--- src/rtl/ram_arbiter.sv ---
// ram_arbiter
// Two-port round-robin front end for one single-port synchronous RAM.
// After reset it can optionally zero-fill the RAM.
// It then accepts at most one access per cycle and registers the RAM controls.
// Read data is steered back to the port that issued the read.
//
// Parameters:
//   A      address width (RAM depth 2^A)
//   D      data width
//   CLEAR  1 = zero-fill the RAM after reset before serving requests
//
// Ports:
//   clk, reset_n              clock (rising edge), asynchronous active-low reset
//   req/we/addr/wdata 0,1     requester side; fields are held until granted
//   gnt0/gnt1                 combinational accept (handshake on req & gnt)
//   rvalid0/1, rdata0/1       one-cycle read return pulse with data
//   busy                      high while the clear sequence runs
//   ram_addr/ram_din/ram_we   registered RAM controls
//   ram_dout                  RAM read data (one cycle after address sample)
module ram_arbiter #(
    parameter int A     = 10,
    parameter int D     = 8,
    parameter bit CLEAR = 1'b1
) (
    input  logic         clk,
    input  logic         reset_n,
    input  logic         req0,
    input  logic         we0,
    input  logic [A-1:0] addr0,
    input  logic [D-1:0] wdata0,
    input  logic         req1,
    input  logic         we1,
    input  logic [A-1:0] addr1,
    input  logic [D-1:0] wdata1,
    output logic         gnt0,
    output logic         gnt1,
    output logic         rvalid0,
    output logic         rvalid1,
    output logic [D-1:0] rdata0,
    output logic [D-1:0] rdata1,
    output logic         busy,
    output logic [A-1:0] ram_addr,
    output logic [D-1:0] ram_din,
    output logic         ram_we,
    input  logic [D-1:0] ram_dout
);

    typedef enum logic {
        ST_CLEAR = 1'b0,
        ST_RUN   = 1'b1
    } state_t;

    localparam state_t       RESET_STATE = CLEAR ? ST_CLEAR : ST_RUN;
    localparam logic [A-1:0] CNT_LAST    = '1;

    state_t       state_reg, state_next;
    logic [A-1:0] cnt_reg;
    logic         last_reg;        // port granted most recently
    logic [A-1:0] ram_addr_reg;
    logic [D-1:0] ram_din_reg;
    logic         ram_we_reg;
    // Read tag travels two stages: issued-to-RAM, then RAM-output-valid.
    logic         tag_valid_reg, tag_port_reg;
    logic         ret_valid_reg, ret_port_reg;

    logic [1:0]   req_vec, we_vec, gnt_vec, rvalid_vec;
    logic [A-1:0] addr_vec  [2];
    logic [D-1:0] wdata_vec [2];
    logic [D-1:0] rdata_vec [2];
    logic         accept;
    logic         sel;

    assign req_vec      = {req1, req0};
    assign we_vec       = {we1, we0};
    assign addr_vec[0]  = addr0;
    assign addr_vec[1]  = addr1;
    assign wdata_vec[0] = wdata0;
    assign wdata_vec[1] = wdata1;

    // ---------------- FSM: state register ----------------
    always_ff @(posedge clk or negedge reset_n) begin
        if (!reset_n) begin
            state_reg <= RESET_STATE;
        end else begin
            state_reg <= state_next;
        end
    end

    // ---------------- FSM: next state ----------------
    always_comb begin
        state_next = state_reg;
        if (state_reg == ST_CLEAR && cnt_reg == CNT_LAST) begin
            state_next = ST_RUN;
        end
    end

    // ---------------- FSM: outputs ----------------
    // Grant goes to the lone requester, or on a tie to the port that did not
    // win last. Gated by reset_n so no grant is visible while reset is held.
    always_comb begin
        busy    = (state_reg == ST_CLEAR);
        gnt_vec = 2'b00;
        if (state_reg == ST_RUN && reset_n) begin
            if (req_vec[0] && (!req_vec[1] || last_reg)) begin
                gnt_vec[0] = 1'b1;
            end else if (req_vec[1]) begin
                gnt_vec[1] = 1'b1;
            end
        end
    end

    assign gnt0   = gnt_vec[0];
    assign gnt1   = gnt_vec[1];
    assign accept = |(req_vec & gnt_vec);
    assign sel    = gnt_vec[1];

    // ---------------- Datapath ----------------
    always_ff @(posedge clk or negedge reset_n) begin
        if (!reset_n) begin
            cnt_reg       <= '0;
            last_reg      <= 1'b1;
            ram_addr_reg  <= '0;
            ram_din_reg   <= '0;
            ram_we_reg    <= 1'b0;
            tag_valid_reg <= 1'b0;
            tag_port_reg  <= 1'b0;
            ret_valid_reg <= 1'b0;
            ret_port_reg  <= 1'b0;
        end else begin
            ret_valid_reg <= tag_valid_reg;
            ret_port_reg  <= tag_port_reg;
            if (state_reg == ST_CLEAR) begin
                ram_addr_reg  <= cnt_reg;
                ram_din_reg   <= '0;
                ram_we_reg    <= 1'b1;
                cnt_reg       <= cnt_reg + 1'b1;
                tag_valid_reg <= 1'b0;
            end else if (accept) begin
                ram_addr_reg  <= addr_vec[sel];
                ram_din_reg   <= wdata_vec[sel];
                ram_we_reg    <= we_vec[sel];
                tag_valid_reg <= !we_vec[sel];
                tag_port_reg  <= sel;
                last_reg      <= sel;
            end else begin
                // Address and data hold; only the strobe and tag drop.
                ram_we_reg    <= 1'b0;
                tag_valid_reg <= 1'b0;
            end
        end
    end

    assign ram_addr = ram_addr_reg;
    assign ram_din  = ram_din_reg;
    assign ram_we   = ram_we_reg;

    // ---------------- Read return steering ----------------
    for (genvar gi = 0; gi < 2; gi++) begin : g_port
        assign rvalid_vec[gi] = ret_valid_reg && (ret_port_reg == 1'(gi));
        assign rdata_vec[gi]  = ram_dout;
    end

    assign rvalid0 = rvalid_vec[0];
    assign rvalid1 = rvalid_vec[1];
    assign rdata0  = rdata_vec[0];
    assign rdata1  = rdata_vec[1];

endmodule

--- config.mk ---
export PLATFORM = ihp-sg13g2
export DESIGN_NAME = ram_arbiter
export DESIGN_NICKNAME = d
export VERILOG_FILES = /design/src/rtl/ram_arbiter.sv
export SDC_FILE = /design/constraint.sdc
export NUM_CORES = 1
export LEC_CHECK = 0
export ABC_CLOCK_PERIOD_IN_PS = 1030
export BUFFER_PORTS_ARGS = -buffer_cell sg13g2_buf_2
export CAP_MARGIN = 20
export CORE_ASPECT_RATIO = 0.8
export CORE_MARGIN = 20
export CORE_UTILIZATION = 23
export CTS_CLUSTER_DIAMETER = 150
export CTS_CLUSTER_SIZE = 6
export DETAILED_ROUTE_END_ITERATION = 16
export PLACE_DENSITY = 0.43
export REMOVE_ABC_BUFFERS = 1
export SLEW_MARGIN = 5
export SYNTH_ARGS = -nofsm -noshare
export SYNTH_HDL_FRONTEND = slang
export SYNTH_SLANG_ARGS = --single-unit
--- constraint.sdc ---
create_clock -name clk -period 1.03 [get_ports clk]
set_clock_uncertainty 0.05 [all_clocks]
set_input_delay 0.103 -clock clk [delete_from_list [all_inputs] [get_ports clk]]
set_output_delay 0.103 -clock clk [all_outputs]
set_load 0.01 [all_outputs]
# == Word-level counts from Yosys, hierarchy flattened ==
# Cells that the tools add are included.
# totals
ff_bits,35
output_inout_bits,40
# classes
mux,20
bitwise_logic,4
eq_ne,2
magnitude_cmp,2
n_reduce_logical,10
add_sub_neg,1
# ops
operator,count
$mux W10,5
$mux W8,5
$add A10 B1 Y10 const B,1
$eq A10 B10 Y1 const B,1
$mux W1,9
$logic_and A1 B1 Y1,5
$and A2 B2 Y2,1
$ge A2 B2 Y1 const B,1
$logic_not A1 Y1,2
$lt A1 B2 Y1 const B,1
$mux W2,1
$ne A2 B1 Y1 const B,1
$not A1 Y1,2
$not A1 Y2,1
$reduce_and A2 Y1,1
$reduce_or A2 Y1,1
$logic_or A1 B1 Y1,1

# == Logic depth before layout (Yosys ltp) ==
# Gate-level depths: netlist (run 1).
# depth
ltp_word,11
depth_mapped,6
ltp_nobuf,4

# == Worst setup path after synthesis (run 1) ==
# OpenSTA, ideal clock, no wires.
# synth_timing
kind,register to register
start,register state_reg
end,"register ram_addr_reg[1], in the netlist ram_addr[1]"
stages_incl_launch_ff,7
path_slack_ns,0.079
n_path_buf,2
setup_time_ns,0.119
required_ns,0.861
t_arrival_ns,0.782
path_cell_list,dfrbpq_1 > buf_8 > and2_2 > and3_2 > buf_8 > a22oi_1 > a21o_1
# synth_between
elab_chain_cells,8
# synth_rtl
item,line,source
"start, declared",56,"state_t state_reg, state_next;"
"start signal, assigned",85,state_reg <= state_next;
$logic_and A1 B1 Y1,103,if (state_reg == ST_RUN && reset_n) begin
$mux W2,103,
$not A1 Y2 (not written as such),139,ram_addr_reg <= addr_vec[sel];
$mux W10 (not written as such) (3 in a row),139,
$mux W10,138,end else if (accept) begin
$mux W10,132,if (state_reg == ST_CLEAR) begin
"end signal, assigned",133,ram_addr_reg <= cnt_reg;
"end signal, assigned",139,
"end, declared",59,logic [A-1:0] ram_addr_reg;
# Parallel ways exist; a longest one is shown, timed or not. The select of a mux whose other input is x is not followed.
# A chain may end at the register's enable or synchronous reset.

# == Worst setup path after layout (run 1) ==
# layout_timing
start,register state_reg
end,"register ram_addr_reg[5], in the netlist ram_addr[5]"
# The elaborated chain is that of the path after synthesis.

==> run summary, run 1 <==
The count of synthesis-stage warnings from yosys is 1. Detailed placement finished with a half-perimeter wire length of 6.414 mm. The total of flip-flops plus latches after synthesis is 35.

The first detailed-routing pass ran for 4 iterations. The worst hold path begins at wdata0[2]. The length of routed Metal3 wiring came out at 4.219 mm.

The critical register-to-register path endpoint is ram_addr[5]. For the worst setup path, the data arrival time is 1070 ps. The maximum resistive drop on vdd is 8229 uV. The post-synthesis average cell area is 16.87 um2. The die boundary width came out at 173.4 um. After global routing the overflow that remains totals 0. The count of routing violations after the opening detailed-route iteration came out at 37.

The design draws 0.002568 W. The tightest min-delay check is of the input port to register type. The clock-pin slew reported for the worst setup and hold paths after clock tree synthesis came out at 40 ps. The floorplan die area came out at 0.02543 mm2.

The initial core utilization came out at 0.2412. In the final design database the tool counted 333 nets. The latest clock arrival within the worst-skew pair came out at 230 ps. The tool flagged a number of max-cap violations equal to 0.

The critical path contains buffers and inverters numbering 2 combined. Summed over all cells, the static leakage comes to 606.0 nW. The height of the die came out at 146.7 um.

The count of final setup violators is 0. The via count of the first global-routing pass is 1,805. Of the total power, combinational logic draws 0.039. TritonCTS built the clock tree. The total standard cell area after synthesis is 0.003273 mm2.

The element type at the critical path start is a register. The flow ran to the end, and the final reports show no timing, DRC or antenna violations. STA puts the critical path data required time at 1090 ps.

Static timing analysis puts the maximum clock frequency at 995.9 MHz. The per-cell via count in the routed design is 5.462. The count of distinct cell types in the synthesized netlist came out at 29.

The total I/O pin count came out at 90. For this design, the slowest cell found on the critical path is sg13g2_dfrbpq_2. In this run the worst path has a maximum fanout of 7. The switching share of total power came out at 0.1482.

The path with the worst hold slack has its endpoint at ram_din[2]. Synthesis handed over a netlist of 194 instances. For this run, the total global-route usage over all layers was measured as 0.04281.

The H-tree was split into 3 levels. The internal power of the cells totals 0.002187 W. The minimum clock period after layout is 1004 ps. The number of port buffers is 65. Summed over all layers, the routed wires come to 7.910 mm.

The fraction of final layout cells sized beyond drive strength 1 is 0.3531. The first-pass GRT wire length came out at 11.74 mm. The worst setup path is captured at a register.

The number of nets still failing antenna checks after routing came out at 0. The final cycle utilization of the critical path is 0.9748. The switching power summed over all nets came out at 0.0003807 W. Among cell families on the critical path, the largest total delay comes from simple AND/OR/NAND/NOR gates. The critical path goes through and2_2 > and3_2 > buf_2 > buf_8 > a22oi_1 > a21o_1. The share of total power dissipated in the clock network is 0.261. In this run the critical register-to-register path is launched from state_reg. The wire length on Metal2 is 3.666 mm.

The final-report max-slew violation count is 0. Entering global routing, the biggest net connects 9 pins. The final hold slack came out at 38.52 ps. The total Metal4 wirelength after detailed routing came out at 24 um. The maximum clock path buffer count is 2. The hold violation total from the final report came to 0. The worst reg-to-reg path cell count came out at 6.

Setup repair after global routing could not meet its margin everywhere. The DRC violation count after routing came out at 0. The repair_antennas step left the layout with diodes totalling 0. On the worst path, the slowest cell contributes a delay of 200 ps. Measured against its own limit, the worst slew margin works out to 0.9075. The synthesis-to-layout area growth is 26.33%. Leaving out fill and tap cells, the most frequent cells in the layout are sg13g2_buf_2 (75), sg13g2_dfrbpq_1 (33), sg13g2_buf_1 (21). The worst setup slack for register-to-register paths came out at 30 ps. The share of the yosys chip area belonging to registers is 0.5240. The worst hold path was traced through 3 stages. Detailed routing inserted a total of 1,562 vias. The measured slew at the worst slew-check pin came out at 231.9 ps. The sequential group share of total power is 0.700. The critical path is of the register to register type. In this run the power density over the cells is 621.1 mW/mm2.

After detailed routing, the average wire length per cell comes to 27.66 um. The number of sinks on the clock net is 35. The design received a total of 0 well taps at floorplan.

In this run, CTS created clock tree buffers numbering 9. The floorplan has 27 rows. The area of the core came out at 0.01357 mm2.

The final weighted congestion of routability-driven global placement came out at 0.5369. The max-fanout violation count is 0. The root buffer selected by CTS is sg13g2_buf_4. The number of antenna violations at the first check in global routing came out at 0. Leaving out fill and tap cells, the most frequent cell in the layout is sg13g2_buf_2.
## per-layer routing
metal / share of wire / GRT usage
Metal5: 0 / 0
Metal4: 0.0030 / 0
Metal3: 0.53 / 0.08383
Metal2: 0.46 / 0.08712
## how the worst max path moves through the flow
stage | from | to | slack (ps) | cells past startpoint
final | state_reg | ram_addr[5] | 30 | 6
after global routing | state_reg | gnt1 | -30 | 4
after CTS | last_reg | gnt1 | -0.9 | 4
after detailed placement | reset_n | ram_addr[7] | 4 | 6
after global placement | reset_n | ram_addr[7] | 2 | 6
after floorplan | state_reg | ram_addr[1] | 10 | 4
## worst reg2reg max path: stages (launching register included)
cell	delay, ps
sg13g2_dfrbpq_2	200
sg13g2_and2_2	100
sg13g2_and3_2	160
sg13g2_buf_2	100
sg13g2_buf_8	80
sg13g2_a22oi_1	80
sg13g2_a21o_1	120
## power by group through the flow
stage	clock network [W]	registers, W	logic [W]
floorplan	0	0.00182	0.0000186
global placement	0	0.00182	0.000104
detailed placement	0	0.00182	0.000102
CTS	0.000702	0.00180	0.000103
global route	0.000757	0.00179	0.000111
finish	0.000670	0.00180	0.000101
## synth_stat cells, drive strengths merged
| library cell | number | area (um2) |
|---|---|---|
| dfrbpq | 35 | 1715 |
| buf | 25 | 264.9 |
| a22oi | 19 | 206.1 |
| nand2 | 18 | 130.6 |
| and2 | 17 | 156.0 |
| inv | 12 | 67.13 |
| nand2b | 12 | 114.3 |
| a21o | 11 | 139.7 |
| a21oi | 11 | 105.2 |
| nor2 | 9 | 65.32 |
| xnor2 | 9 | 130.6 |
| and3 | 3 | 38.10 |
| o21ai | 3 | 27.22 |
| nand3 | 2 | 18.14 |
| nand4 | 2 | 21.77 |
| nor2b | 2 | 21.77 |
| and4 | 1 | 14.52 |
| nand3b | 1 | 12.70 |
| or2 | 1 | 9.072 |
| xor2 | 1 | 14.52 |
## through the flow
| stage | setup WS, ps | utilization | area [um2] | TNS, ps | instances |
|---|---|---|---|---|---|
| finish | 25.91 | 0.3047 | 4135 | 0 | 286 |
| global route | -33.92 | 0.3047 | 4135 | -109.8 | 286 |
| CTS | -0.9201 | 0.3026 | 4106 | -0.9201 | 283 |
| detailed placement | 3.682 | 0.2876 | 3903 | 0 | 267 |
| global placement | 1.904 | 0.2876 | 3903 | 0 | 267 |
| floorplan | 12.95 | - | 3008 | 0 | 169 |
## cell families (layout without fill, tap and decap cells)
family,after synthesis,count (layout),synth area share
AO/OA/AOI/OAI,44,44,0.1462
XOR/XNOR,10,10,0.04436
buffers and inverters,37,129,0.1015
flip-flops,35,35,0.5240
AND/OR/NAND/NOR,68,68,0.1841
## layout make-up
cell class | count | area [um2]
Fill cell | 944 | 9435
Sequential cell | 35 | 1718
Multi-Input combinational cell | 122 | 1230
Timing Repair Buffer | 103 | 961.6
Clock buffer | 9 | 130.6
Inverter | 12 | 67.13
Clock inverter | 5 | 27.22
## timing repair
item                       in CTS  in global routing
setup buffers                   2                  4
hold buffers                    0                  0
gates resized for setup         5                  5
pin swaps                       1                  2
setup endpoints to repair       2                 14
Note: power is estimated with default switching activity, not from simulation.
==> inputs of run 2 (changes only) <==
Settings changed: BUFFER_PORTS_ARGS -buffer_cell sg13g2_buf_2 to -buffer_cell sg13g2_buf_4.
==> run summary, run 2 (synthesized netlist as in run 1, its figures left out) <==
Status: finished, final reports clean (unchanged). The worst stage delay on the critical path is 200 ps (about the same). The maximum clock path buffer count is 2 (unchanged).

The final hold slack came out at 28.50 ps (was 38.52 ps). The per-cell via count in the routed design is 5.422 (was 5.462). The tapcell count is 0 (unchanged). The floorplan die area is 0.02543 mm2 (unchanged). The die boundary width is 173.4 um (unchanged). The type of the worst setup path is register to output port (was register to register). The maximum number of pins on one net before global-route repair came out at 9 (unchanged). The total CTS buffers came out at 9 (unchanged).

Setup repair after global routing missed its margin: yes (unchanged). The hold violation total from the final report is 0 (unchanged). The count of final setup violators is 0 (unchanged).

Critical Path, Cell by Cell: and2_2 > buf_2 > nand2_2 > nor2_2 > buf_4 (was and2_2 > and3_2 > buf_2 > buf_8 > a22oi_1 > a21o_1). The count of antenna diodes in the layout is 0 (unchanged). The area of the core is 0.01357 mm2 (unchanged). The final weighted congestion of routability-driven global placement was 0.5329 (was 0.5369). The TritonCTS clock tree is done (unchanged). The placed wire-length estimate came out at 6.421 mm (was 6.414 mm). The most common cell after layout, fill and taps aside is sg13g2_buf_4 (was sg13g2_buf_2).

The number of levels the H-tree was split into is 3 (unchanged). The number of core rows is 27 (unchanged). The synthesis-to-layout area growth came out at 37.86% (was 26.33%). The initial core utilization came out at 0.2412 (unchanged). The worst path required time came out at 880 ps (was 1090 ps). The aggregate negative setup slack came out at 0 ps (unchanged). The largest fanout on the critical path came out at 3 (was 7).

The highest clock rate is 997.6 MHz (was 995.9 MHz). The number of violations of the max-capacitance limit came to 0 (unchanged). The via count of the first global-routing pass came out at 1,846 (was 1,805). The first-pass GRT wire length is 12.01 mm (was 11.74 mm). The total number of vias is 1,556 (was 1,562). The clock-pin slew reported for the worst setup and hold paths after clock tree synthesis came to 40 ps (about the same). The measured slew at the worst slew-check pin was 243.9 ps (was 231.9 ps). The DRC violation count after routing is 0 (unchanged). The number of nets still failing antenna checks after routing is 0 (unchanged). The critical-path cell with the highest stage delay is sg13g2_dfrbpq_2 (unchanged). The number of port buffers came out at 65 (unchanged).

The height of the die came out at 146.7 um (unchanged). Most frequent cells in the layout: sg13g2_buf_4 (73), sg13g2_dfrbpq_1 (33), sg13g2_buf_1 (22) (was sg13g2_buf_2 (75), sg13g2_dfrbpq_1 (33), sg13g2_buf_1 (21)). The kind of end point of the critical path is an output port (was register). The number of antenna violations at the first check in global routing is 0 (unchanged). The cell area after placement was 0.004231 mm2 (was 0.003903 mm2). The remaining max-slew budget at the tightest pin was 0.9027 (was 0.9075).

The detailed-router iteration count before antenna repair came out at 4 (unchanged). The number of sinks on the clock net came out at 35 (unchanged). The final cycle utilization of the critical path is 0.9732 (was 0.9748).

The latest clock arrival within the worst-skew pair came out at 230 ps (about the same). The overall overflow remaining after global route is 0 (unchanged). The static leakage power came out at 592.6 nW (was 606.0 nW).

The element type at the critical path start was a register (unchanged). The utilization of the core after routing came out at 0.3325 (was 0.3047). The wire length after detailed routing is 7.900 mm (was 7.910 mm). The max-fanout violation count is 0 (unchanged). The root buffer selected by CTS is sg13g2_buf_4 (unchanged). The overall track demand over capacity in global routing came out at 0.04378 (was 0.04281). The total chip power came out at 0.002603 W (was 0.002568 W).

The final-report max-slew violation count is 0 (unchanged). The type of the most critical hold path is input port to register (unchanged). The minimum clock period after layout came out at 1002 ps (was 1004 ps).

The power per cell area was 576.9 mW/mm2 (was 621.1 mW/mm2). The final instance area is 0.004512 mm2 (was 0.004135 mm2). The count of routing violations after the opening detailed-route iteration came out at 63 (was 37). The wire length per cell is 27.53 um (was 27.66 um). The number of nets in the layout came to 334 (was 333). The maximum resistive drop on vdd came out at 9120 uV (was 8229 uV). The total I/O pin count came to 90 (unchanged). The arrival time reported for the critical path endpoint is 850 ps (was 1070 ps). The fraction of final layout cells sized beyond drive strength 1 is 0.3519 (was 0.3531).
run 2: changes by cell type in the layout (fill, tap and decap cells not counted):
cell	previous run	this run
sg13g2_buf_4	13	73
sg13g2_buf_8	3	5
sg13g2_dlygate4sd3_1	0	1
sg13g2_buf_2	75	12
sg13g2_buf_1	21	22
sg13g2_inv_4	0	1
sg13g2_nor2_1	9	8
sg13g2_nor2_2	0	1
sg13g2_inv_2	1	0
run 2: per-stage QoR:
step,setup slack [ps],std cells
final,27.57,287
after global routing,-33.12,287
after CTS,7.754,282
after detailed placement,24.55,265
after global placement,47.59,265
after floorplan,12.95,169
run 2: per-layer routing:
| layer | up-vias | global-route usage | wire, um |
|---|---|---|---|
| Metal5 | - | 0 | 0 |
| Metal3 | 0 | 0.08961 | 4355 |
| Metal2 | 714 | 0.08387 | 3545 |
| Metal4 | 0 | 0 | 0 |
| Metal1 | 842 | - | - |
run 2: worst max-delay path, delay by kind of cell (launching register included):
family,cells,cell delay (ps)
AND/OR/NAND/NOR,3,230
flip-flops,1,200
buffers and inverters,2,190
run 2: layout make-up:
type                       instances  area, um2
timing repair buffer             104       1332
fill                             911       9057
clock buffer                       9      130.6
multi-input combinational        122       1234
clock inverter                     5      27.22
sequential                        35       1718
inverter                          12      70.76
run 2: timing repair:
item | in CTS | in global routing
setup buffers | 3 | 4
pin swaps | 1 | 4
hold buffers | 0 | 1
hold endpoints to repair | 0 | 1
resized for setup | 9 | 3
endpoints found under the setup margin | 3 | 14
run 2: power by group:
part,internal (W),switching [W]
logic,0.0000897,0.0000451
clock network,0.000334,0.000337
registers,0.00180,0
total,0.00222,0.000382
run 2: worst paths after layout:
kind | from | slack [ps] | cells after the start | to
worst min register to register | tag_valid_reg | 150 | 0 | ret_valid_reg
worst max-delay path | state_reg | 30 | 5 | gnt0
worst max register to register | state_reg | 30 | 6 | ram_addr[6]
worst min-delay path | wdata0[4] | 30 | 3 | ram_din[4]
max in group asynchronous | reset_n | 440 | 3 | cnt_reg[9]
min in group asynchronous | reset_n | 170 | 2 | ram_addr[7]
==> inputs of run 3 (changes only) <==
Settings changed: HOLD_SLACK_MARGIN from default to 0.12.
==> run summary, run 3 (synthesized netlist as in run 1, its figures left out) <==
The wire length after detailed routing came out at 8.320 mm (was 7.900 mm). The root buffer selected by CTS is sg13g2_buf_4 (unchanged). The largest fanout on the critical path is 3 (unchanged). The power per cell area was 525.3 mW/mm2 (was 576.9 mW/mm2). The latest clock arrival within the worst-skew pair is 230 ps (about the same).

The floorplan die area came out at 0.02543 mm2 (unchanged). The count of antenna diodes in the layout came out at 0 (unchanged). The number of core rows came to 27 (unchanged).

The final weighted congestion of routability-driven global placement is 0.5329 (unchanged). The count of final setup violators came out at 0 (unchanged). The type of the worst setup path is register to output port (unchanged). The synthesis-to-layout area growth is 56.60% (was 37.86%). The post-layout worst setup margin is 8.854 ps (was 27.57 ps). The number of filler instances in the final layout is 861 (was 911). The number of sinks on the clock net was 35 (unchanged). The number of antenna violations at the first check in global routing came out at 0 (unchanged).

The initial core utilization is 0.2412 (unchanged). The maximum clock path buffer count was 2 (unchanged). The number of cells in the finished layout apart from fillers came to 324 (was 287). The aggregate negative setup slack came to 0 ps (unchanged).

The fraction of final layout cells sized beyond drive strength 1 came to 0.3117 (was 0.3519). The kind of end point of the critical path is an output port (unchanged). The via count of the first global-routing pass is 2,045 (was 1,846). The arrival time reported for the critical path endpoint is 870 ps (was 850 ps). The most common cell after layout, fill and taps aside was sg13g2_buf_4 (unchanged). The area taken by multi-input logic gates is 0.001234 mm2 (unchanged). The number of cells traversed by the worst hold path came out at 4 (was 3). The total Metal4 wirelength after detailed routing came out at 4 um (was 0 um).

The minimum clock period after layout is 1021 ps (was 1002 ps). The static leakage power came out at 569.3 nW (was 592.6 nW). The per-cell via count in the routed design came out at 5.278 (was 5.422). The number of nets still failing antenna checks after routing was 0 (unchanged). The measured slew at the worst slew-check pin is 243.9 ps (about the same). The first-pass GRT wire length came out at 12.97 mm (was 12.01 mm). The TritonCTS clock tree is done (unchanged).

The internal power consumption is 0.002298 W (was 0.002221 W). The total number of vias came out at 1,710 (was 1,556). The total CTS buffers came out at 9 (unchanged). The number of violations of the max-capacitance limit came out at 0 (unchanged). The part of the total power dissipated in the clock network came to 0.248 (was 0.258). The die boundary width came out at 173.4 um (unchanged). Most frequent cells in the layout: sg13g2_buf_4 (73), sg13g2_dlygate4sd3_1 (39), sg13g2_dfrbpq_1 (33) (was sg13g2_buf_4 (73), sg13g2_dfrbpq_1 (33), sg13g2_buf_1 (22)).

The length of routed Metal3 wiring came out at 4.432 mm (was 4.355 mm). The number of levels the H-tree was split into is 3 (unchanged). The total placed cells including tap cells came to 265 (unchanged). Status: finished, final reports clean (unchanged).

The fraction of power consumed by combinational cells came out at 0.084 (was 0.052). The remaining max-slew budget at the tightest pin came out at 0.9027 (about the same). The switching power summed over all nets is 0.0003942 W (was 0.0003817 W). The maximum resistive drop on vdd came out at 9121 uV (was 9120 uV). The highest clock rate came out at 979.3 MHz (was 997.6 MHz). Setup repair after global routing missed its margin: yes (unchanged).

The element type at the critical path start is a register (unchanged). The final cycle utilization of the critical path came out at 0.9914 (was 0.9732). The overall track demand over capacity in global routing is 0.04649 (was 0.04378). The flip-flop and latch area came out at 0.001718 mm2 (unchanged). The type of the most critical hold path was input port to register (unchanged). The detailed-router iteration count before antenna repair was 4 (unchanged). The max-fanout violation count came out at 0 (unchanged). The maximum number of pins on one net before global-route repair came out at 9 (unchanged). The total I/O pin count is 90 (unchanged). The hold violation total from the final report came out at 0 (unchanged). The sequential group share of total power came out at 0.667 (was 0.690). The clock-pin slew reported for the worst setup and hold paths after clock tree synthesis came to 40 ps (about the same). The switching share of total power is 0.1464 (was 0.1466). The worst path required time is 880 ps (about the same). The number of port buffers is 65 (unchanged).

The overall overflow remaining after global route is 0 (unchanged). The count of routing violations after the opening detailed-route iteration is 56 (was 63). The placed wire-length estimate is 6.421 mm (unchanged).

The DRC violation count after routing came out at 0 (unchanged). The wire length per cell is 25.68 um (was 27.53 um). The wire length on Metal2 came out at 3.883 mm (was 3.545 mm).

The number of nets in the layout is 371 (was 334). The height of the die came out at 146.7 um (unchanged). The worst slack after detailed placement was 24.55 ps (unchanged). The area of the core is 0.01357 mm2 (unchanged). The tapcell count is 0 (unchanged).

The final-report max-slew violation count is 0 (unchanged). The worst reg-to-reg path cell count is 6 (unchanged).
## run 3: per-layer routing
metal | track usage | part of all wire | vias to the layer above
Metal5 | 0 | 0 | -
Metal4 | 0 | 0.00048 | 0
Metal3 | 0.09177 | 0.53 | 4
Metal2 | 0.09361 | 0.47 | 791
Metal1 | - | - | 915
## run 3: critical path: stages (launching register included)
cell	delay [ps]
sg13g2_dfrbpq_2	200
sg13g2_and2_2	100
sg13g2_buf_2	90
sg13g2_nand2_2	80
sg13g2_nor2_2	70
sg13g2_buf_4	100
## run 3: timing repair
item | CTS | global route
gates resized for setup | 9 | 3
hold buffers | 39 | 0
setup endpoints to repair | 3 | 13
setup buffers | 3 | 3
pin swaps | 1 | 1
endpoints found under the hold margin | 23 | 0
## run 3: cell type report
type                    instances  area share
multi-input cells             122      0.2407
clock buffers                   9     0.02549
repair buffers                141      0.3795
inverters                      12     0.01381
clock inverters                 5    0.005310
flip-flops and latches         35      0.3352
## run 3: path summary, 6_finish.rpt
check / slack [ps] / startpoint / endpoint
min reg2reg: 150 / tag_valid_reg / ret_valid_reg
max reg2reg: 30 / last_reg / ram_addr[6]
min in group asynchronous: 180 / reset_n / ram_addr[7]
min: 130 / addr1[5] / ram_addr[5]
max: 9 / state_reg / gnt0
max in group asynchronous: 440 / reset_n / cnt_reg[9]
## run 3: stage by stage
step / utilization / cell area [um2] / power, W / hold WS (ps)
after global placement: 0.3118 / 4231 / 0.001953 / 135.1
after CTS: 0.3757 / 5098 / 0.002718 / 122.8
final: 0.3777 / 5126 / 0.002693 / 134.0
after global routing: 0.3777 / 5126 / 0.002775 / 121.9
after floorplan: - / 3008 / 0.001838 / 133.6
after detailed placement: 0.3118 / 4231 / 0.001952 / 136.1
## run 3: power groups by stage
stage,Clock (W),Sequential (W),Combinational (W)
finish,0.000669,0.00180,0.000227
global route,0.000737,0.00179,0.000243
CTS,0.000693,0.00180,0.000229
detailed placement,0,0.00182,0.000134
global placement,0,0.00182,0.000136
floorplan,0,0.00182,0.0000186
